==> config.mk <==
export PLATFORM = asap7
export DESIGN_NAME = mem_responder_flat
export DESIGN_NICKNAME = d
export VERILOG_FILES = /design/src/rtl/mem_responder_pkg.sv /design/src/rtl/mem_responder_if.sv /design/src/rtl/mem_responder_line_merge.sv /design/src/rtl/mem_responder.sv /design/src/flat_wrapper.sv
export SDC_FILE = /design/constraint.sdc
export NUM_CORES = 1
export LEC_CHECK = 0
export ABC_AREA = 1
export BUFFER_PORTS_ARGS = -buffer_cell BUFx2_ASAP7_75t_R
export CORE_ASPECT_RATIO = 1.1
export CORE_UTILIZATION = 37
export CORNER = TC
export CTS_BUF_LIST = BUFx4_ASAP7_75t_R BUFx8_ASAP7_75t_R BUFx16f_ASAP7_75t_R
export DETAILED_ROUTE_END_ITERATION = 12
export MAX_ROUTING_LAYER = M5
export SYNTH_ARGS = -nofsm -noshare
export SYNTH_HDL_FRONTEND = slang
export SYNTH_SLANG_ARGS = --single-unit
==> constraint.sdc <==
# times in ps, capacitances in fF
create_clock -name clk -period 740 [get_ports clk]
set_clock_uncertainty 10 [all_clocks]
set_input_delay 37 -clock clk [delete_from_list [all_inputs] [get_ports clk]]
set_output_delay 37 -clock clk [all_outputs]
set_load 1 [all_outputs]
==> src/rtl/mem_responder_pkg.sv <==
// Shared LC-3b memory types plus line-buffer helpers
// used by the single-line memory responder.
package lc3b_types;

    typedef logic [15:0]  lc3b_word;
    typedef logic [1:0]   lc3b_mem_wmask;
    typedef logic [127:0] lc3b_line;
    typedef logic [11:0]  lc3b_tag;
    typedef logic [2:0]   lc3b_offset;

    typedef enum logic [1:0] {
        S_IDLE,
        S_FILL,
        S_WRITE,
        S_RESP
    } resp_state_t;

    typedef struct packed {
        lc3b_tag       tag;
        lc3b_offset    off;
        lc3b_mem_wmask be;
        lc3b_word      wdata;
        logic          wr;
    } mem_req_t;

    function automatic lc3b_word line_word(
        lc3b_line   l,
        lc3b_offset o
    );
        return l[{o, 4'd0} +: 16];
    endfunction

endpackage

==> src/rtl/mem_responder_if.sv <==
// Initiator-side and physical-side buses of the
// memory responder.
interface mem_responder_if;
    import lc3b_types::*;

    logic          mem_read;
    logic          mem_write;
    lc3b_mem_wmask mem_byte_enable;
    lc3b_word      mem_address;
    lc3b_word      mem_wdata;
    logic          mem_resp;
    lc3b_word      mem_rdata;

    logic          pmem_read;
    logic          pmem_write;
    lc3b_word      pmem_address;
    lc3b_line      pmem_wdata;
    logic          pmem_resp;
    lc3b_line      pmem_rdata;

    modport slave (
        input  mem_read, mem_write, mem_byte_enable,
        input  mem_address, mem_wdata,
        output mem_resp, mem_rdata,
        output pmem_read, pmem_write,
        output pmem_address, pmem_wdata,
        input  pmem_resp, pmem_rdata
    );

    modport master (
        output mem_read, mem_write, mem_byte_enable,
        output mem_address, mem_wdata,
        input  mem_resp, mem_rdata,
        input  pmem_read, pmem_write,
        input  pmem_address, pmem_wdata,
        output pmem_resp, pmem_rdata
    );

endinterface

==> src/rtl/mem_responder_line_merge.sv <==
// Byte-masked merge of one 16-bit word into a
// 128-bit line.
module line_merge
    import lc3b_types::*;
(
    input  lc3b_line      line_in,
    input  lc3b_offset    offset,
    input  lc3b_mem_wmask wmask,
    input  lc3b_word      word,
    output lc3b_line      line_out
);

    always_comb begin
        line_out = line_in;
        if (wmask[0])
            line_out[{offset, 4'd0} +: 8] = word[7:0];
        if (wmask[1])
            line_out[{offset, 4'd8} +: 8] = word[15:8];
    end

endmodule

==> src/rtl/mem_responder.sv <==
// Single-line write-through buffer between a word
// initiator and a 128-bit line memory.
module mem_responder
    import lc3b_types::*;
(
    input  logic clk,
    input  logic rst_n,
    mem_responder_if.slave bus
);

    resp_state_t   state;
    logic          valid;
    lc3b_tag       tag;
    lc3b_line      line;
    mem_req_t      req_q;

    logic          req;
    logic          hit;
    lc3b_tag       in_tag;
    lc3b_offset    in_off;
    logic          addr_lsb_unused;

    lc3b_line      m_base;
    lc3b_offset    m_off;
    lc3b_mem_wmask m_be;
    lc3b_word      m_word;
    lc3b_line      m_line;

    assign req    = bus.mem_read | bus.mem_write;
    assign in_tag = bus.mem_address[15:4];
    assign in_off = bus.mem_address[3:1];
    assign hit    = valid && (tag == in_tag);
    // Byte lane select is irrelevant for word access.
    assign addr_lsb_unused = bus.mem_address[0];

    // A write hit merges the live request; after a
    // fill it merges the latched request into the
    // incoming line.
    always_comb begin
        m_base = line;
        m_off  = req_q.off;
        m_be   = req_q.be;
        m_word = req_q.wdata;
        unique case (state)
            S_IDLE: begin
                m_off  = in_off;
                m_be   = bus.mem_byte_enable;
                m_word = bus.mem_wdata;
            end
            S_FILL:  m_base = bus.pmem_rdata;
            default: ;
        endcase
    end

    line_merge u_merge (
        .line_in  (m_base),
        .offset   (m_off),
        .wmask    (m_be),
        .word     (m_word),
        .line_out (m_line)
    );

    always_ff @(posedge clk or negedge rst_n) begin
        if (!rst_n) begin
            state            <= S_IDLE;
            valid            <= 1'b0;
            tag              <= '0;
            line             <= '0;
            req_q            <= '0;
            bus.mem_resp     <= 1'b0;
            bus.mem_rdata    <= '0;
            bus.pmem_read    <= 1'b0;
            bus.pmem_write   <= 1'b0;
            bus.pmem_address <= '0;
            bus.pmem_wdata   <= '0;
        end else begin
            unique case (state)
                S_IDLE: if (req) begin
                    req_q.tag        <= in_tag;
                    req_q.off        <= in_off;
                    req_q.be         <= bus.mem_byte_enable;
                    req_q.wdata      <= bus.mem_wdata;
                    req_q.wr         <= bus.mem_write;
                    bus.pmem_address <= {in_tag, 4'h0};
                    if (!hit) begin
                        state         <= S_FILL;
                        bus.pmem_read <= 1'b1;
                    end else if (bus.mem_write) begin
                        state          <= S_WRITE;
                        bus.pmem_write <= 1'b1;
                        bus.pmem_wdata <= m_line;
                    end else begin
                        state         <= S_RESP;
                        bus.mem_resp  <= 1'b1;
                        bus.mem_rdata <= line_word(line, in_off);
                    end
                end
                S_FILL: if (bus.pmem_resp) begin
                    bus.pmem_read <= 1'b0;
                    valid         <= 1'b1;
                    tag           <= req_q.tag;
                    line          <= bus.pmem_rdata;
                    if (req_q.wr) begin
                        state          <= S_WRITE;
                        bus.pmem_write <= 1'b1;
                        bus.pmem_wdata <= m_line;
                    end else begin
                        state         <= S_RESP;
                        bus.mem_resp  <= 1'b1;
                        bus.mem_rdata <=
                            line_word(bus.pmem_rdata, req_q.off);
                    end
                end
                S_WRITE: if (bus.pmem_resp) begin
                    bus.pmem_write <= 1'b0;
                    line           <= bus.pmem_wdata;
                    state          <= S_RESP;
                    bus.mem_resp   <= 1'b1;
                    bus.mem_rdata  <=
                        line_word(bus.pmem_wdata, req_q.off);
                end
                S_RESP: begin
                    bus.mem_resp <= 1'b0;
                    state        <= S_IDLE;
                end
                default: state <= S_IDLE;
            endcase
        end
    end

endmodule

==> src/flat_wrapper.sv <==
// flat-port wrapper written by rule: the top's interface ports become plain ports
module mem_responder_flat import lc3b_types::*;
  (clk, rst_n, bus_mem_read, bus_mem_write, bus_mem_byte_enable, bus_mem_address, bus_mem_wdata, bus_mem_resp, bus_mem_rdata, bus_pmem_read, bus_pmem_write, bus_pmem_address, bus_pmem_wdata, bus_pmem_resp, bus_pmem_rdata);
  mem_responder_if bus_i ();
  input  logic clk;
  input  logic rst_n;
  input wire logic [$bits(bus_i.mem_read)-1:0] bus_mem_read;
  input wire logic [$bits(bus_i.mem_write)-1:0] bus_mem_write;
  input wire logic [$bits(bus_i.mem_byte_enable)-1:0] bus_mem_byte_enable;
  input wire logic [$bits(bus_i.mem_address)-1:0] bus_mem_address;
  input wire logic [$bits(bus_i.mem_wdata)-1:0] bus_mem_wdata;
  output wire logic [$bits(bus_i.mem_resp)-1:0] bus_mem_resp;
  output wire logic [$bits(bus_i.mem_rdata)-1:0] bus_mem_rdata;
  output wire logic [$bits(bus_i.pmem_read)-1:0] bus_pmem_read;
  output wire logic [$bits(bus_i.pmem_write)-1:0] bus_pmem_write;
  output wire logic [$bits(bus_i.pmem_address)-1:0] bus_pmem_address;
  output wire logic [$bits(bus_i.pmem_wdata)-1:0] bus_pmem_wdata;
  input wire logic [$bits(bus_i.pmem_resp)-1:0] bus_pmem_resp;
  input wire logic [$bits(bus_i.pmem_rdata)-1:0] bus_pmem_rdata;
  assign bus_i.mem_read = bus_mem_read;
  assign bus_i.mem_write = bus_mem_write;
  assign bus_i.mem_byte_enable = bus_mem_byte_enable;
  assign bus_i.mem_address = bus_mem_address;
  assign bus_i.mem_wdata = bus_mem_wdata;
  assign bus_mem_resp = bus_i.mem_resp;
  assign bus_mem_rdata = bus_i.mem_rdata;
  assign bus_pmem_read = bus_i.pmem_read;
  assign bus_pmem_write = bus_i.pmem_write;
  assign bus_pmem_address = bus_i.pmem_address;
  assign bus_pmem_wdata = bus_i.pmem_wdata;
  assign bus_i.pmem_resp = bus_pmem_resp;
  assign bus_i.pmem_rdata = bus_pmem_rdata;
  mem_responder u_core (.clk(clk), .rst_n(rst_n), .bus(bus_i));
endmodule
==> asap7_excerpts/config.mk <==
# From asap7/config.mk (excerpt)
# A value set with ?= is a default, which the design's own settings replace.
export DONT_USE_CELLS          = *x1p*_ASAP7* *xp*_ASAP7*
export DONT_USE_CELLS          += SDF* ICG*
export IO_PLACER_H             ?= M4
export IO_PLACER_V             ?= M5
export PLACE_DENSITY ?= 0.60
export MIN_ROUTING_LAYER       ?= M2
export MIN_CLK_ROUTING_LAYER   ?= M4
export MAX_ROUTING_LAYER       ?= M7
==> asap7_excerpts/tech.lef <==
# From asap7/lef/asap7_tech_1x_201209.lef (excerpt)
LAYER M1
  TYPE ROUTING ;
  DIRECTION VERTICAL ;
  PITCH 0.036 ;
  WIDTH 0.018 ;
END M1
LAYER M2
  TYPE ROUTING ;
  DIRECTION HORIZONTAL ;
  WIDTH 0.018 ;
  PITCH 0.045 0.036 ;
END M2
LAYER M3
  TYPE ROUTING ;
  DIRECTION VERTICAL ;
  PITCH 0.036 ;
  WIDTH 0.018 ;
END M3
LAYER M4
  TYPE ROUTING ;
  DIRECTION HORIZONTAL ;
  PITCH 0.048 ;
  WIDTH 0.024 ;
END M4
LAYER M5
  TYPE ROUTING ;
  DIRECTION VERTICAL ;
  PITCH 0.048 ;
  WIDTH 0.024 ;
END M5
LAYER M6
  TYPE ROUTING ;
  DIRECTION HORIZONTAL ;
  PITCH 0.064 ;
  WIDTH 0.032 ;
END M6
LAYER M7
  TYPE ROUTING ;
  DIRECTION VERTICAL ;
  PITCH 0.064 ;
  WIDTH 0.032 ;
  TYPE ROUTING ;
  DIRECTION VERTICAL ;
END M7
# From asap7/lef/asap7sc7p5t_28_R_1x_220121a.lef (excerpt)
SITE asap7sc7p5t
  CLASS CORE ;
  SIZE 0.054 BY 0.270 ;
END asap7sc7p5t
==> asap7_excerpts/setRC.tcl <==
# From asap7/setRC.tcl (excerpt)
# kohm/um and fF/um, for estimates until the routed wires are extracted.
set_layer_rc -layer M2 -resistance 4.62311E-02 -capacitance 1.84542E-01
set_layer_rc -layer M3 -resistance 3.63251E-02 -capacitance 1.53955E-01
set_layer_rc -layer M4 -resistance 2.03083E-02 -capacitance 1.89434E-01
set_layer_rc -layer M5 -resistance 1.93005E-02 -capacitance 1.71593E-01
set_layer_rc -layer M6 -resistance 1.18619E-02 -capacitance 1.76146E-01
set_layer_rc -layer M7 -resistance 1.25311E-02 -capacitance 1.47030E-01
set_wire_rc -signal -resistance 3.23151E-02 -capacitance 1.73323E-01
set_wire_rc -clock -resistance 5.13971E-02 -capacitance 1.44549E-01
==> asap7_excerpts/cells.lib <==
/* Excerpt of the cell library that the flow read, with its values unchanged. Cells: for some kinds
   of gate, the type with the most total area after synthesis of run 1. Some cells of the worst
   setup path after layout of run 1 are included. Delay tables are given for some arcs of that path,
   cut to the rows and columns near its slews and loads. The other tables are samples, cut to their
   first index points. All files have the units and conditions of the first. Everything else is left
   out. */
/* asap7/lib/NLDM/asap7sc7p5t_INVBUF_RVT_TT_nldm_220122.lib.gz */
library (asap7sc7p5t_INVBUF_RVT_TT_nldm_211120) {
  delay_model : table_lookup;
  capacitive_load_unit (1,ff);
  leakage_power_unit : "1pW";
  time_unit : "1ps";
  voltage_unit : "1V";
  input_threshold_pct_fall : 50;
  input_threshold_pct_rise : 50;
  nom_temperature : 25;
  nom_voltage : 0.7;
  output_threshold_pct_fall : 50;
  output_threshold_pct_rise : 50;
  slew_lower_threshold_pct_fall : 10;
  slew_lower_threshold_pct_rise : 10;
  slew_upper_threshold_pct_fall : 90;
  slew_upper_threshold_pct_rise : 90;
  operating_conditions (PVT_0P7V_25C) {
    process : 1;
    temperature : 25;
    voltage : 0.7;
  }
  lu_table_template (delay_template_7x7_x1) {
    variable_1 : input_net_transition;
    variable_2 : total_output_net_capacitance;
  }
  cell (BUFx6f_ASAP7_75t_R) {
    area : 0.1458;
    pin (Y) {
      direction : output;
      function : "A";
      timing () {
        related_pin : "A";
        timing_sense : positive_unate;
        timing_type : combinational;
        cell_fall (delay_template_7x7_x1) {
          index_1 ("10, 20, 40");
          index_2 ("46.08, 92.16");
          values ( \
            "43.2495, 68.5685", \
            "46.7578, 72.028", \
            "53.0502, 78.4474" \
          );
        }
      }
    }
    pin (A) {
      direction : input;
      capacitance : 1.20287;
      rise_capacitance : 1.20169;
      fall_capacitance : 1.20287;
    }
  }
  cell (INVx1_ASAP7_75t_R) {
    area : 0.04374;
    pin (Y) {
      direction : output;
      function : "!A";
      timing () {
        related_pin : "A";
        timing_sense : negative_unate;
        timing_type : combinational;
        cell_rise (delay_template_7x7_x1) {
          index_1 ("80, 160");
          index_2 ("1.44, 2.88, 5.76, 11.52");
          values ( \
            "28.1233, 38.7407, 54.3196, 77.9532", \
            "38.3047, 53.061, 74.7708, 106.1" \
          );
        }
      }
    }
    pin (A) {
      direction : input;
      capacitance : 0.619928;
      rise_capacitance : 0.619928;
      fall_capacitance : 0.619647;
    }
  }
}
/* asap7/lib/NLDM/asap7sc7p5t_OA_RVT_TT_nldm_211120.lib.gz */
library (asap7sc7p5t_OA_RVT_TT_nldm_211120) {
  cell (OAI21x1_ASAP7_75t_R) {
    area : 0.11664;
    leakage_power () {
      value : 140.085;
    }
    pin (Y) {
      direction : output;
      function : "(!A1 * !A2) + (!B)";
    }
    pin (A1) {
      direction : input;
      capacitance : 1.1124;
      rise_capacitance : 1.1124;
      fall_capacitance : 1.09705;
    }
    pin (A2) {
      direction : input;
      capacitance : 0.952497;
      rise_capacitance : 0.952497;
      fall_capacitance : 0.952422;
    }
    pin (B) {
      direction : input;
      capacitance : 1.25069;
      rise_capacitance : 1.24855;
      fall_capacitance : 1.25069;
    }
  }
}
/* asap7/lib/NLDM/asap7sc7p5t_SEQ_RVT_TT_nldm_220123.lib */
library (asap7sc7p5t_SEQ_RVT_TT_nldm_220123) {
  lu_table_template (delay_template_7x7) {
    variable_1 : input_net_transition;
    variable_2 : total_output_net_capacitance;
  }
  power_lut_template (passive_power_template_7x1) {
    variable_1 : input_transition_time;
  }
  cell (DFFASRHQNx1_ASAP7_75t_R) {
    area : 0.37908;
    leakage_power () {
      value : 288.555;
    }
    pin (QN) {
      direction : output;
      function : "IQN";
      timing () {
        related_pin : "CLK";
        timing_sense : non_unate;
        timing_type : rising_edge;
        cell_fall (delay_template_7x7) {
          index_1 ("10, 20, 40");
          index_2 ("5.76, 11.52");
          values ( \
            "82.3745, 103.994", \
            "85.7377, 107.359", \
            "91.4094, 113.046" \
          );
        }
      }
    }
    pin (CLK) {
      direction : input;
      capacitance : 0.462899;
      rise_capacitance : 0.462899;
      fall_capacitance : 0.461096;
      internal_power () {
        when : "(!D * !RESETN * !SETN * !QN)";
        rise_power (passive_power_template_7x1) {
          index_1 ("5, 10, 20");
          values ( \
            "0.267014, 0.264108, 0.259228" \
          );
        }
      }
    }
    pin (D) {
      direction : input;
      capacitance : 0.561679;
      rise_capacitance : 0.561679;
      fall_capacitance : 0.558755;
    }
    pin (RESETN) {
      direction : input;
      capacitance : 0.73979;
      rise_capacitance : 0.73979;
      fall_capacitance : 0.737324;
    }
    pin (SETN) {
      direction : input;
      capacitance : 1.07945;
      rise_capacitance : 1.07724;
      fall_capacitance : 1.07945;
    }
    ff (IQN,IQNN) {
      clear : "!SETN";
      clocked_on : "CLK";
      next_state : "!D";
      preset : "!RESETN";
    }
  }
}
/* asap7/lib/NLDM/asap7sc7p5t_SIMPLE_RVT_TT_nldm_211120.lib.gz */
library (asap7sc7p5t_SIMPLE_RVT_TT_nldm_211120) {
  lu_table_template (delay_template_7x7_x1) {
    variable_1 : input_net_transition;
    variable_2 : total_output_net_capacitance;
  }
  cell (NAND3x1_ASAP7_75t_R) {
    area : 0.16038;
    pin (Y) {
      direction : output;
      function : "(!A) + (!B) + (!C)";
      timing () {
        related_pin : "C";
        timing_sense : negative_unate;
        timing_type : combinational;
        cell_rise (delay_template_7x7_x1) {
          index_1 ("10, 20, 40");
          index_2 ("0.72, 1.44, 2.88, 5.76");
          values ( \
            "15.9856, 19.0814, 24.9986, 36.5961", \
            "19.6811, 22.6392, 28.6298, 40.2917", \
            "26.6235, 30.1082, 36.1532, 47.869" \
          );
        }
      }
    }
    pin (A) {
      direction : input;
      capacitance : 1.29358;
      rise_capacitance : 1.29249;
      fall_capacitance : 1.29358;
    }
    pin (B) {
      direction : input;
      capacitance : 1.26033;
      rise_capacitance : 1.26033;
      fall_capacitance : 1.20717;
    }
    pin (C) {
      direction : input;
      capacitance : 1.208;
      rise_capacitance : 1.208;
      fall_capacitance : 1.14982;
    }
  }
  cell (NOR2x1_ASAP7_75t_R) {
    area : 0.08748;
    leakage_power () {
      value : 82.0628;
    }
    pin (Y) {
      direction : output;
      function : "(!A * !B)";
      timing () {
        related_pin : "B";
        timing_sense : negative_unate;
        timing_type : combinational;
        cell_rise (delay_template_7x7_x1) {
          index_1 ("40, 80");
          index_2 ("0.72, 1.44");
          values ( \
            "15.6756, 20.4139", \
            "19.9003, 26.358" \
          );
        }
      }
    }
    pin (A) {
      direction : input;
      capacitance : 1.00136;
      rise_capacitance : 0.963743;
      fall_capacitance : 1.00136;
    }
    pin (B) {
      direction : input;
      capacitance : 1.01718;
      rise_capacitance : 1.01718;
      fall_capacitance : 1.01471;
    }
  }
}
-- After elaboration in Yosys (flattened, before gate mapping)
Index checks and enable logic that the tools add are counted.
Widths: inputs -> output; s select.
- add/sub/neg operators: 2
- shift operators: 7
- reduce and logical (&&, ||, !) cells: 14
- muxes and demuxes: 48
- equality and inequality tests: 13
- bitwise operators: 1
- operators with widths (operator ; count):
    $mux 128 ; 10
    $pmux 128 s2 ; 2
    $shiftx 128x8->16 ; 3
    $bwmux 128 ; 2
    $shift 8x9->128 const A ; 2
    $shiftx 8x9->128 ; 2
    $mux 16 ; 7
    $pmux 16 s3 ; 1
    $neg 7->9 ; 2
    $mux 1 ; 16
    $reduce_and 7->1 ; 2
    $eq 12x12->1 ; 1
    $ne 2x2->1 const B ; 6
    $reduce_and 6->1 ; 2
    $mux 2 ; 5
    $pmux 2 s4 ; 1
    $ne 2x1->1 const B ; 3
    $reduce_and 3->1 ; 2
    $eq 2x2->1 const B ; 2
    $pmux 1 s4 ; 1
    $reduce_and 2->1 ; 2
    $reduce_and 4->1 ; 1
    $reduce_bool 2->1 ; 2
    $mux 3 ; 1
    other kinds (7) ; 7
- word-level logic and storage cells: 99
- register bits: 324
- input port bits: 167
- output and inout port bits: 163

-- Logic depth before layout (Yosys ltp)
Gate-level depths: netlist of run 1.
- word-level depth: 12
- mapped depth: 12
- depth with buffers taken out: 9

-- Cells and area by module
From an unflattened synthesis of run 1, not the netlist that was laid out.
- cell total of the unflattened synthesis: 3376
- area total of the unflattened synthesis: 419.612 µm²
- by module, submodules not included (module ; times used ; area each (µm²) ; cells an instance ; sequential area each (µm²)):
    mem_responder ; 1 ; 367.620 ; 2947 ; 122.822
    line_merge ; 1 ; 51.992 ; 429 ; 0.000

-- Worst setup path before layout of run 1
OpenSTA, ideal clock, no wires.
- path type: reg-to-reg
- from: register u_core.state[0]
- to: register u_core.bus.pmem_wdata[38] (netlist name)
- setup slack: 386.7 ps
- library setup time: 21.7 ps
- stages on the path, launching flop included: 13
- period minus slack after synthesis: 353.3 ps
- data required time: 708.3 ps
- path buffers: 3
- arrival: 321.5 ps
- cell sequence: DFFASRHQNx1 > BUFx6f > AND2x4 > BUFx6f > INVx3 > OAI21x1 > NOR2x1 > NAND2x1 > BUFx3 > OAI21x1 > OAI21x1 > NOR2x1 > NOR2x1
- cells in the longest elaborated chain, start to end: 12
- elaborated cells between the ends (all ways): 29
- those cells by class: 2 x add/sub; 6 x eq/ne; 4 x shift; 14 x mux; 3 x reduce/logical
- RTL lines (element ; RTL line ; RTL):
    start, declared ; mem_responder.sv:11 ; resp_state_t state;
    start signal, assigned ; mem_responder.sv:65 ; state <= S_IDLE;
    start signal, assigned ; mem_responder.sv:86 ; state <= S_FILL;
    start signal, assigned ; mem_responder.sv:89 ; state <= S_WRITE;
    $logic_not 2->1 ; mem_responder.sv:44, mem_responder.sv:77 ;
    $mux 3 ; mem_responder.sv:44 ; unique case (state)
    $neg 7->9 ; mem_responder_line_merge.sv:16 ; line_out[{offset, 4'd0} +: 8] = word[7:0];
    $shiftx 8x9->128 or $shift 8x9->128 (tied branches) ; mem_responder_line_merge.sv:16 ;
    $bwmux 128 ; mem_responder_line_merge.sv:16 ;
    $mux 128 ; mem_responder_line_merge.sv:15 ; if (wmask[0])
    $bwmux 128 ; mem_responder_line_merge.sv:18 ; line_out[{offset, 4'd8} +: 8] = word[15:8];
    $mux 128 ; mem_responder_line_merge.sv:17 ; if (wmask[1])
    $mux 128 ; mem_responder.sv:88 ; end else if (bus.mem_write) begin
    $mux 128 ; mem_responder.sv:85 ; if (!hit) begin
    $mux 128 ; mem_responder.sv:78 ; S_IDLE: if (req) begin
    $pmux 128 s2 ; mem_responder.sv:77 ; unique case (state)
Parallel ways exist; a longest one is shown, timed or not. The select of a mux whose other input is x is not followed.
A chain may end at the register's enable or synchronous reset.

-- Worst setup path after layout of run 1
- from: register u_core.state[1]
- to: register u_core.bus.mem_rdata[14] (netlist name)
- cells in the longest elaborated chain, start to end: 3
- elaborated cells between the ends (all ways): 12
- those cells by class: 8 x eq/ne; 1 x mux; 3 x reduce/logical
- RTL lines (element ; RTL line):
    $eq 2x1->1 (tied with other cells) ; mem_responder.sv:77
    $ne 2x2->1 (no source line) (tied with other cells) ; -
    $reduce_and 7->1 (no source line) ; -
Parallel ways exist; a longest one is shown, timed or not.

-- The excerpt's cells in the synthesized netlist of run 1
- instances and area (library cell ; count ; total area (µm²)):
    DFFASRHQNx1 ; 324 ; 122.822
    NOR2x1 ; 533 ; 46.627
    OAI21x1 ; 313 ; 36.508
    INVx1 ; 453 ; 19.814
    NAND3x1 ; 97 ; 15.557
    BUFx6f ; 7 ; 1.021
    types not in the excerpt (25) ; 1605 ; 161.226
    all cells ; 3332 ; 403.574

-- Cell delays on the worst setup path of the routed design of run 1
With extracted wires. A load is pins plus wire; the timer also models wire resistance, so a delay can differ from the table's value at that load.
- path type: reg-to-reg
- launch clock arrival: 94.5 ps
- arcs (library cell ; arc ; edge in and out ; input wire delay (ps) ; slew at the input (ps) ; fanout ; load (fF) ; cell delay (ps)):
    DFFASRHQNx1 ; CLK to QN ; rise to fall ; 0.0 ; 15.2 ; 10 ; 10.57 ; 101.7
    INVx1 ; A to Y ; fall to rise ; 0.2 ; 92.3 ; 4 ; 3.47 ; 44.2
    NAND2x1 ; B to Y ; rise to fall ; 0.1 ; 53.0 ; 2 ; 2.31 ; 22.6
    BUFx6f ; A to Y ; fall to fall ; 0.2 ; 31.0 ; 59 ; 74.49 ; 35.2
    BUFx3 ; A to Y ; fall to fall ; 74.6 ; 246.2 ; 46 ; 54.88 ; 101.1
    AOI21x1 ; B to Y ; fall to rise ; 34.7 ; 180.4 ; 1 ; 3.43 ; 57.8
    NAND2x1 ; B to Y ; rise to fall ; 1.1 ; 72.0 ; 1 ; 1.20 ; 18.7
    NAND3x1 ; C to Y ; fall to rise ; 0.1 ; 23.1 ; 1 ; 2.40 ; 27.6
    NOR2x1 ; A to Y ; rise to fall ; 0.7 ; 34.8 ; 1 ; 1.38 ; 20.2
    NOR2x1 ; B to Y ; fall to rise ; 0.2 ; 41.7 ; 1 ; 0.85 ; 16.7
- arrival: 652.3 ps
- data required time: 801.7 ps
- setup slack: 149.4 ps

==> results of run 1 <==
## layout make-up
class	instances	area [um2]	share of cell area
Clock inverter	7	0.467	0.000990
Tie cell	328	14.3	0.0304
Sequential cell	324	123	0.261
Clock buffer	31	8.12	0.0172
Timing Repair Buffer	722	56.8	0.120
Inverter	458	20.3	0.0430
Multi-Input combinational cell	2270	239	0.508
Tap cell	318	9.27	0.0197
## worst paths after layout
path | start | slack [ps] | cells past startpoint | to
max in group asynchronous | rst_n | 576 | 6 | u_core.line[53]$_DFFE_PN0P_
worst min register to register | u_core.bus.pmem_write$_DFFE_PN0P_ | 47 | 1 | u_core.bus.pmem_write$_DFFE_PN0P_
min in group asynchronous | rst_n | 13 | 6 | u_core.bus.mem_rdata[12]$_DFFE_PN0P_
worst max register to register | u_core.state[1]$_DFFE_PN0P_ | 149 | 9 | u_core.bus.mem_rdata[14]$_DFFE_PN0P_
worst min-delay path | bus_pmem_rdata[7] | 4 | 5 | u_core.line[7]$_DFFE_PN0P_
worst max-delay path | u_core.state[1]$_DFFE_PN0P_ | 149 | 9 | u_core.bus.mem_rdata[14]$_DFFE_PN0P_
## cell families (layout without fill, tap and decap cells)
kind of cell	count (synthesis)	count (layout)	synth area share
AO/OA/AOI/OAI	1244	1244	0.347
XOR/XNOR	19	19	0.00755
buffers and inverters	736	1218	0.103
flip-flops	324	324	0.304
other	2	328	0.000217
AND/OR/NAND/NOR	1007	1007	0.238
## where the power goes
group / switching (mW) / internal [mW] / leakage, nW
Sequential: 0.138 / 0.894 / 56.2
Clock: 0.210 / 0.231 / 13.0
Combinational: 2.51 / 1.25 / 230
## per-layer routing
layer / up-vias / routed length (um)
M1: 12000 / -
M2: 19800 / 5110
M3: 2714 / 7330
M4: 282 / 1910
M5: 0 / 486
M6: 0 / 0
M7: - / 0
## placed cells by master (no fill, tap or decap), types with 2 or more instances in the layout
cell type and count:
BUFx2 665, NOR2x1 533, INVx1 447, AO21x1 358, NAND2x1 330, DFFASRHQNx1 324
TIEHIx1 324, OAI21x1 313, AOI21x1 302, OA21x2 140, AOI211x1 128, NAND3x1 97
BUFx3 26, BUFx16f 20, BUFx6f 20, AND2x2 15, AND4x1 14, XNOR2x2 11
INVx2 11, BUFx8 10, XOR2x2 8, NAND2x2 8, INVx3 5, BUFx10 5
TIELOx1 4, BUFx24 4, AND3x1 3, NOR2x2 3, OR3x1 3, BUFx4 3
INVx4 2
## sequential cells by signal (all words and copies together) (netlist names)
register / cells
u_core.valid: 1
u_core.bus.mem_rdata: 16
u_core.state: 2
u_core.bus.mem_resp: 1
u_core.req_q: 34
u_core.tag: 12
u_core.bus.pmem_write: 1
u_core.bus.pmem_read: 1
u_core.bus.pmem_wdata: 128
u_core.line: 128
## worst reg2reg max path, stage delays in order, from the launching register on
cell         delay [ps]
DFFASRHQNx1         102
INVx1                44
NAND2x1              23
BUFx6f               35
BUFx3               176
AOI21x1              93
NAND2x1              20
NAND3x1              28
NOR2x1               21
NOR2x1               17
## stage by stage
| step | instance area, um2 | total power [mW] | hold WS [ps] | instances | utilization |
|---|---|---|---|---|---|
| detailed placement | 436 | 4.67 | 47.6 | 4073 | 0.405 |
| global placement | 436 | 4.65 | 47.1 | 4073 | 0.405 |
| CTS | 470 | 5.17 | 0.0363 | 4453 | 0.436 |
| finish | 471 | 5.23 | 3.59 | 4458 | 0.437 |
| global route | 471 | 5.39 | 1.11 | 4458 | 0.437 |
| floorplan | 418 | 4.00 | 5.84 | 3658 | - |
==> results by group, run 1 <==
Routing
  • Drc violations: 0
  • Overall routed net length: 14.8 mm
  • Vias/cell: 7.82
  • Post-DR wirelength/cell: 3.33 um
  • ANT nets after route: 0
  • DRT Pass-1 Iters: 4
  • Via Count: 34800
  • DR iter-0 viols: 699

STA
  • Tmin final: 591 ps
  • Max Freq: 1690 MHz
  • Slew headroom: -0.0993
  • Period utilization: 0.798
  • Final worst slack: 149 ps
  • Fin. Hold Viols: 0
  • RSZ-0062 raised after global routing: no
  • Max-slew violation count: 27
  • Setup TNS: 0 ps
  • Final setup fails: 0
  • Least-Margin Pin Slew: 352 ps

Placed design
  • Port Buffer Count: 324
  • GP Congestion: 0.726
  • Post-Place Worst Slack: 201 ps
  • Post-DP HPWL: 10.3 mm

Clock network
  • Max Root-Sink Buffers: 3
  • Cts hold-fix bufs: 342
  • Later-pin clock latency in the skew report: 98 ps
  • Postcts setup bufs: 0
  • Clock slew seen by the registers of the worst setup and hold paths: 16 ps
  • CTS tree: done
  • TritonCTS buffer count: 22
  • Clk sinks: 324
  • CTS H-tree lvls: 1
  • Clock Tree Root: BUFx8

Logic synthesis
  • #FFs+latches synth: 324
  • Ys Warns: 1
  • Synth Flop Type: DFFASRHQNx1
  • Post-synth top area cell: DFFASRHQNx1
  • Avg Cell Area, Syn: 0.121 um2
  • Cells after Synth: 3332
  • Synth top cells by count: 533 x NOR2x1, 453 x INVx1, 359 x AO21x1, 330 x NAND2x1, 324 x DFFASRHQNx1
  • Area contributors post-synth: DFFASRHQNx1 30%, NOR2x1 12%, OAI21x1 9.0%, AOI21x1 8.7%, AO21x1 7.8%
  • Mapped Area: 404 um2
  • Distinct cells, synth: 31
  • Register area share after synthesis: 0.304
  • Most common cell in the netlist: NOR2x1
  • Yosys top cell area share: 0.304
  • Ys async rst share: 1.00

Critical path
  • Critical Path AT: 652 ps
  • Crit start category: flop
  • Delay-heaviest family, CP: buffers and inverters
  • Req. time, crit path: 802 ps
  • CP Max Fanout: 59
  • CP max-delay cell: DFFASRHQNx1
  • Worst Path Buf+Inv: 3
  • Critical path type: flop to flop
  • Crit. End Element: flop
  • Worst path max stage delay: 102 ps
  • Cells along the critical path: INVx1 > NAND2x1 > BUFx6f > BUFx3 > AOI21x1 > NAND2x1 > NAND3x1 > NOR2x1 > NOR2x1

Run status
  • Failing checks: slew limit
  • Outcome: finished, violations left

Global routing
  • GR Util M4: 0.0447
  • Largest net degree at the start of global routing: 151
  • GRT Util Overall: 0.184
  • Global routing's busiest layer: M2
  • Vias in the first global route: 28900
  • GRT M3 Usage: 0.292
  • M2 Track Usage GR: 0.322
  • Global route overflow: 0
  • First-pass GRT wire length: 20.5 mm

Floorplanning
  • I/O pins: 330
  • Die Span Y: 36.6 um
  • Die area: 0.00123 mm2
  • Die W: 33.5 um
  • Site Rows: 127
  • Core area: 0.00108 mm2
  • Starting Density: 0.374

Layout
  • Layout area overhead: 16.8%
  • Share of cells above drive strength 1: 0.231
  • Diode count: 0
  • FILL cells: 5888
  • Final nets: 4293

Power
  • Power per Cell Area: 11100 mW/mm2
  • Static Leakage: 299 nW
  • Peak supply drop: 6660 uV

Run
  • Max_cap viols: 0

Min path
  • HP Class: primary input to flop
Power figures use the tool's default switching activity.
==> run 2, diff against run 1 <==
==> constraint.sdc (replaced) <==
# times in ps, capacitances in fF
create_clock -name clk -period 510 [get_ports clk]
set_clock_uncertainty 10 [all_clocks]
set_input_delay 25.5 -clock clk [delete_from_list [all_inputs] [get_ports clk]]
set_output_delay 25.5 -clock clk [all_outputs]
set_load 1 [all_outputs]
==> run 2 against run 1 <==
The flow now finishes without violations. Combinational power increased by 48%. Clock-buffer cell count shrank 1. Die area stayed put. Critical path depth is the same. First-iteration DRC count grew 6.7%. Register-to-register slack lost 120 ps. Critical path type unchanged.
==> results by group, run 2 (synthesized netlist as in run 1, its figures left out) <==
Layout
  • Final nets: 4402 (+2.5%)
  • Finished Layout Cells: 4566 (+2.4%)
  • Share of cells above drive strength 1: 0.251 (+0.0198)
  • Seq. cell area: 123 um2 (unchanged)
  • Commonest non-fill, non-tap cell in the layout: BUFx2
  • Layout area overhead: 18.9%
  • Diode count: 0 (unchanged)
  • Multi-input logic area: 239 um2 (about the same)
  • Most frequent cells in the layout: 742 x BUFx2, 533 x NOR2x1, 447 x INVx1
  • FILL cells: 5887 (-0.017%)
  • Top flop regs: u_core.bus.pmem_wdata (128), u_core.line (128), u_core.req_q (34)

Clock network
  • CTS tree: done
  • Later-pin clock latency in the skew report: 100 ps (+2 ps)
  • Clock Tree Root: BUFx8
  • Clock slew seen by the registers of the worst setup and hold paths: 18 ps (+2 ps)
  • TritonCTS buffer count: 21 (-4.5%)
  • Clk sinks: 324 (unchanged)
  • Max Root-Sink Buffers: 3 (unchanged)
  • CTS H-tree lvls: 1 (unchanged)

Routing
  • DRT Pass-1 Iters: 4 (unchanged)
  • Via Count: 35000 (+0.51%)
  • ANT nets after route: 0 (unchanged)
  • Overall routed net length: 14.9 mm (+0.62%)
  • M3 wire len: 7.31 mm (-0.31%)
  • DR iter-0 viols: 746 (+6.7%)
  • Drc violations: 0 (unchanged)
  • Vias/cell: 7.67 (-1.9%)
  • Post-DR wirelength/cell: 3.27 um (-1.8%)
  • M4 wire len: 2.00 mm (+5.0%)
  • M2 Wirelength: 5.06 mm (-0.96%)

Critical path
  • Critical path type: flop to flop
  • Reg-to-Reg Start: u_core.state[1]$_DFFE_PN0P_
  • Req. time, crit path: 574 ps (-227 ps)
  • R2r endpoint: u_core.bus.pmem_wdata[67]$_DFFE_PN0P_
  • Flop2flop setup slack: 27 ps (-123 ps)
  • Critical Path AT: 547 ps (-105 ps)
  • Crit. End Element: flop
  • R2R cell count: 9 (unchanged)
  • Worst Setup SP: u_core.state[1]$_DFFE_PN0P_
  • CP Max Fanout: 57 (-3.4%)
  • Crit start category: flop

Run
  • Max_cap viols: 0 (unchanged)

Min path
  • HP Class: primary input to asynchronous set/reset pin

Global routing
  • Largest net degree at the start of global routing: 133 (-12%)
  • GR Util M4: 0.0512 (+0.00645)
  • GRT Util Overall: 0.185 (+0.00115)
  • First-pass GRT wire length: 20.6 mm (+0.69%)
  • GRT M3 Usage: 0.293 (+0.00117)
  • Vias in the first global route: 30000 (+3.9%)
  • M2 Track Usage GR: 0.315 (-0.00754)
  • Global route overflow: 0 (unchanged)
  • Global routing's busiest layer: M2

Floorplanning
  • I/O pins: 330 (unchanged)
  • Starting Density: 0.374 (unchanged)
  • Core area: 0.00108 mm2 (unchanged)
  • Site Rows: 127 (unchanged)
  • Die Span Y: 36.6 um (unchanged)
  • Die area: 0.00123 mm2 (unchanged)
  • Die W: 33.5 um (unchanged)

STA
  • Least-Margin Pin Slew: 284 ps (-67.3 ps)
  • Final setup fails: 0 (unchanged)
  • Max Freq: 2070 MHz (+22%)
  • Slew headroom: 0.111 (+0.210)
  • Tmin final: 483 ps (-107 ps)
  • Period utilization: 0.947 (+0.149)
  • Final worst slack: 26.8 ps (-123 ps)
  • Max-slew violation count: 0 (-100%)
  • RSZ-0062 raised after global routing: no
  • Setup TNS: 0 ps (unchanged)
  • Fin. Hold Viols: 0 (unchanged)

Placed design
  • Placed insts: 4108 (+0.86%)
  • GP Congestion: 0.709 (-2.2%)
  • Post-DP HPWL: 10.6 mm (+2.6%)
  • Post-Place Worst Slack: 78.5 ps (-122 ps)
  • Port Buffer Count: 324 (unchanged)

Power
  • Power per Cell Area: 16000 mW/mm2 (+44%)
  • Static Leakage: 308 nW (+3.2%)
  • Total Power: 7.67 mW (+46%)
  • Peak supply drop: 9160 uV (+38%)

Run status
  • Outcome: finished, final reports clean
run 2: how the worst max path moves through the flow:
stage | depth (start not counted) | slack (ps) | to
5_1_grt | 9 | 17 | u_core.bus.pmem_wdata[67]$_DFFE_PN0P_
3_3_place_gp | 9 | 84 | u_core.line[81]$_DFFE_PN0P_
3_5_place_dp | 9 | 79 | u_core.line[3]$_DFFE_PN0P_
2_1_floorplan | 12 | 157 | u_core.bus.pmem_wdata[38]$_DFFE_PN0P_
4_1_cts | 9 | 76 | u_core.line[97]$_DFFE_PN0P_
6_report | 9 | 27 | u_core.bus.pmem_wdata[67]$_DFFE_PN0P_
run 2: repair_timing:
item,4_1_cts,5_1_grt
endpoints found under the hold margin,262,0
hold buffers,420,0
setup endpoints to repair,0,28
setup buffers,0,0
run 2: cell type report:
type,count,area share
clock buffers,30,0.0158
clock inverters,6,0.00112
inverters,458,0.0422
multi-input cells,2270,0.499
flip-flops and latches,324,0.256
well taps,318,0.0193
tie cells,328,0.0299
repair buffers,832,0.137
run 2: report_power, final:
group | internal [mW] | switching (mW)
sequential | 1.30 | 0.195
combinational | 1.87 | 3.68
clock | 0.314 | 0.305
run 2: worst max-delay path, stage by stage, from the launching register on:
cell,delay (ps)
DFFASRHQNx1,65
BUFx3,37
NAND2x2,36
INVx1,25
AO22x1,37
AOI21x1,28
BUFx24,36
BUFx24,62
NAND3x1,21
NAND2x1,17
run 2: layer usage:
metal  up-vias  part of all wire
M5           0             0.037
M7           -                 0
M1       12300                 -
M6           0                 0
M4         298              0.13
M3        2610              0.49
M2       19900              0.34
run 2: per-stage QoR:
stage | area, um2 | utilization | hold WS [ps]
6_report | 480 | 0.445 | 0.427
5_1_grt | 480 | 0.445 | 0.501
4_1_cts | 479 | 0.444 | 0.0135
3_5_place_dp | 440 | 0.408 | 34.9
3_3_place_gp | 440 | 0.408 | 35.2
2_1_floorplan | 418 | - | -5.66
==> run 3, diff against run 2 <==
--- a/config.mk
+++ b/config.mk
@@ -5,7 +5,6 @@
 export SDC_FILE = /design/constraint.sdc
 export NUM_CORES = 1
 export LEC_CHECK = 0
-export ABC_AREA = 1
 export BUFFER_PORTS_ARGS = -buffer_cell BUFx2_ASAP7_75t_R
 export CORE_ASPECT_RATIO = 1.1
 export CORE_UTILIZATION = 37
==> run 3 against run 2 <==
The run now ends with setup timing unresolved. Global-route usage grew 2.2 points. Clock power is 6.5% lower. Critical path type unchanged. Wire length is 6.0% lower. Total power fell by 19%. Largest power group unchanged. Sequential power grew 14%. Highest routed layer unchanged.
==> results by group, run 3 <==
Min path
  • HP Class: primary input to asynchronous set/reset pin

Critical path
  • Flop2flop setup slack: -2 ps (-29 ps)
  • CP Max Fanout: 80 (+40%)
  • Crit start category: flop
  • Req. time, crit path: 565 ps (-9 ps)
  • Crit. End Element: flop
  • Critical path type: flop to flop
  • Critical Path AT: 567 ps (+19 ps)

Power
  • Peak supply drop: 6430 uV (-30%)
  • Total Power: 6.25 mW (-19%)
  • Gate power share: 0.636 (-0.089)
  • Power per Cell Area: 15400 mW/mm2 (-3.7%)
  • Switch Pwr: 2.91 mW (-30%)
  • Clock network power share: 0.093 (+0.012)
  • Static Leakage: 280 nW (-9.1%)
  • Internal Power: 3.33 mW (-4.3%)
  • Reg power frac: 0.272 (+0.077)
  • Sw Share: 0.466 (-0.0794)

Floorplanning
  • Site Rows: 116 (-8.7%)
  • I/O pins: 330 (unchanged)
  • Core area: 893 um2 (-17%)
  • Die W: 30.5 um (-8.8%)
  • Die area: 0.00102 mm2 (-17%)
  • Starting Density: 0.371 (-0.00302)
  • Die Span Y: 33.4 um (-8.8%)

Placed design
  • Post-DP HPWL: 9.86 mm (-6.9%)
  • GP Congestion: 0.760 (+7.1%)
  • Placed insts: 3274 (-20%)
  • Port Buffer Count: 324 (unchanged)

Logic synthesis
  • Area contributors post-synth: DFFASRHQNx1 37%, OA211x2 14%, NAND2x1 8.2%, AO21x1 6.4%, AOI21x1 5.6%
  • Yosys top cell area share: 0.370 (+0.0659)
  • #FFs+latches synth: 324 (unchanged)
  • Mapped Area: 332 um2 (-18%)
  • Post-synth top area cell: DFFASRHQNx1
  • Register area share after synthesis: 0.370 (+0.0659)
  • Distinct cells, synth: 33 (+6.5%)
  • Most common cell in the netlist: OA211x2
  • Ys async rst share: 1.00 (unchanged)
  • Avg Cell Area, Syn: 0.133 um2 (+9.6%)
  • Synth top cells by count: 402 x OA211x2, 324 x DFFASRHQNx1, 312 x NAND2x1, 241 x AO21x1, 218 x INVx1
  • Cells after Synth: 2500 (-25%)
  • Synth Flop Type: DFFASRHQNx1
  • Ys Warns: 1 (unchanged)

Layout
  • Finished Layout Cells: 3740 (-18%)
  • Top flop regs: u_core.bus.pmem_wdata (128), u_core.line (128), u_core.req_q (34)
  • Layout area overhead: 22.4%
  • Diode count: 0 (unchanged)
  • Most frequent cells in the layout: 752 x BUFx2, 402 x OA211x2, 324 x DFFASRHQNx1, 324 x TIEHIx1, 312 x NAND2x1
  • Share of cells above drive strength 1: 0.431 (+0.179)
  • Final nets: 3602 (-18%)
  • Commonest non-fill, non-tap cell in the layout: BUFx2

Routing
  • Post-DR wirelength/cell: 3.75 um (+15%)
  • Overall routed net length: 14.0 mm (-6.0%)
  • M3 wire len: 6.66 mm (-8.9%)
  • M2 Wirelength: 4.50 mm (-11%)
  • DRT Pass-1 Iters: 4 (unchanged)
  • Vias/cell: 8.68 (+13%)
  • Via Count: 32500 (-7.3%)
  • Drc violations: 0 (unchanged)
  • M4 wire len: 2.25 mm (+13%)
  • ANT nets after route: 0 (unchanged)
  • DR iter-0 viols: 1017 (+36%)

STA
  • Slew headroom: 0.0909 (-0.0200)
  • Least-Margin Pin Slew: 291 ps (+6.41 ps)
  • Period utilization: 1.00 (+0.0564)
  • Max-slew violation count: 0 (unchanged)
  • Max Freq: 1950 MHz (-5.6%)
  • Tmin final: 512 ps (+28.8 ps)
  • Fin. Hold Viols: 0 (unchanged)
  • RSZ-0062 raised after global routing: no
  • Final worst slack: -1.96 ps (-28.8 ps)
  • Final setup fails: 7 (+7)

Clock network
  • Max Root-Sink Buffers: 3 (unchanged)
  • Clk sinks: 324 (unchanged)
  • CTS H-tree lvls: 1 (unchanged)
  • CTS tree: done
  • Later-pin clock latency in the skew report: 97 ps (-2 ps)
  • TritonCTS buffer count: 20 (-4.8%)
  • Clock slew seen by the registers of the worst setup and hold paths: 17 ps (about the same)
  • Clock Tree Root: BUFx8

Global routing
  • Vias in the first global route: 27100 (-9.6%)
  • First-pass GRT wire length: 19.1 mm (-7.5%)
  • GRT Util Overall: 0.206 (+0.0217)
  • Largest net degree at the start of global routing: 103 (-23%)
  • Global route overflow: 0 (unchanged)

Run
  • Max_cap viols: 0 (unchanged)

Run status
  • Failing checks: setup timing
  • Outcome: finished, violations left
run 3: cell types whose count changed in the layout (fill, tap and decap cells not counted), moves of 45 or more:
cell | previous run | this run
OR3x1 | 3 | 67
AND2x2 | 15 | 96
OAI21x1 | 313 | 33
AO21x1 | 358 | 239
OA21x2 | 140 | 39
AO221x1 | 0 | 45
AOI21x1 | 302 | 158
NAND3x1 | 97 | 0
NOR2x1 | 533 | 97
OA211x2 | 0 | 402
INVx1 | 447 | 217
AOI211x1 | 128 | 75
run 3: layer usage:
layer,share of wire,track usage,vias to the layer above
M7,0,-,-
M1,-,-,10400
M5,0.044,0.0406,0
M6,0,-,0
M3,0.47,0.320,3546
M2,0.32,0.357,18100
M4,0.16,0.0568,449
run 3: stage by stage:
stage | TNS [ps] | hold slack, ps | util | area (um2) | worst slack [ps]
floorplan | 0 | -5.66 | - | 346 | 170
global placement | 0 | 37.0 | 0.411 | 367 | 87.0
detailed placement | 0 | 35.7 | 0.411 | 367 | 75.4
CTS | 0 | 0.0183 | 0.455 | 406 | 67.3
global route | 0 | 0.677 | 0.455 | 406 | 7.16
finish | -9.62 | 0.0618 | 0.455 | 406 | -1.96
run 3: final cells by class:
type	instances	area [um2]
tie	328	14.3
timing repair buffer	829	63.3
fill	4753	487
inverter	219	9.61
sequential	324	123
multi-input combinational	1713	180
clock inverter	14	1.04
tap	291	8.49
clock buffer	22	6.47
run 3: final timing paths:
kind	start	to	depth (start not counted)
max	u_core.state[1]$_DFFE_PN0P_	u_core.line[75]$_DFFE_PN0P_	7
min in group clk	bus_pmem_rdata[125]	u_core.line[125]$_DFFE_PN0P_	6
max in group asynchronous	rst_n	u_core.line[77]$_DFFE_PN0P_	5
max reg2reg	u_core.state[1]$_DFFE_PN0P_	u_core.line[75]$_DFFE_PN0P_	7
min	rst_n	u_core.bus.pmem_wdata[106]$_DFFE_PN0P_	5
min reg2reg	u_core.valid$_DFFE_PN0P_	u_core.valid$_DFFE_PN0P_	1
run 3: power by group through the flow:
| stage | clock network (mW) | registers [mW] | logic, mW |
|---|---|---|---|
| 2_1_floorplan | 0 | 1.61 | 2.92 |
| 3_3_place_gp | 0 | 1.69 | 3.73 |
| 3_5_place_dp | 0 | 1.70 | 3.76 |
| 4_1_cts | 0.575 | 1.68 | 3.89 |
| 5_1_grt | 0.597 | 1.71 | 4.06 |
| 6_report | 0.579 | 1.70 | 3.97 |
run 3: logic make-up after synthesis:
logic type / after synthesis / share of synthesized area
xor+xnor: 8 / 0.00409
simple gates: 649 / 0.172
buf+inv: 461 / 0.0874
compound gates: 1056 / 0.366
other cells: 2 / 0.000264
flops: 324 / 0.370
run 3: critical path, stage by stage (launching register included):
cell         delay (ps)
DFFASRHQNx1          95
INVx1                39
NAND2x1              20
BUFx3                30
BUFx6f               27
AO21x2               64
BUFx10               36
AOI21x1              34
run 3: what timing repair did:
action | in CTS | in global routing
hold endpoints to repair | 371 | 0
setup buffers | 0 | 0
endpoints found under the setup margin | 0 | 0
hold buffers | 430 | 0
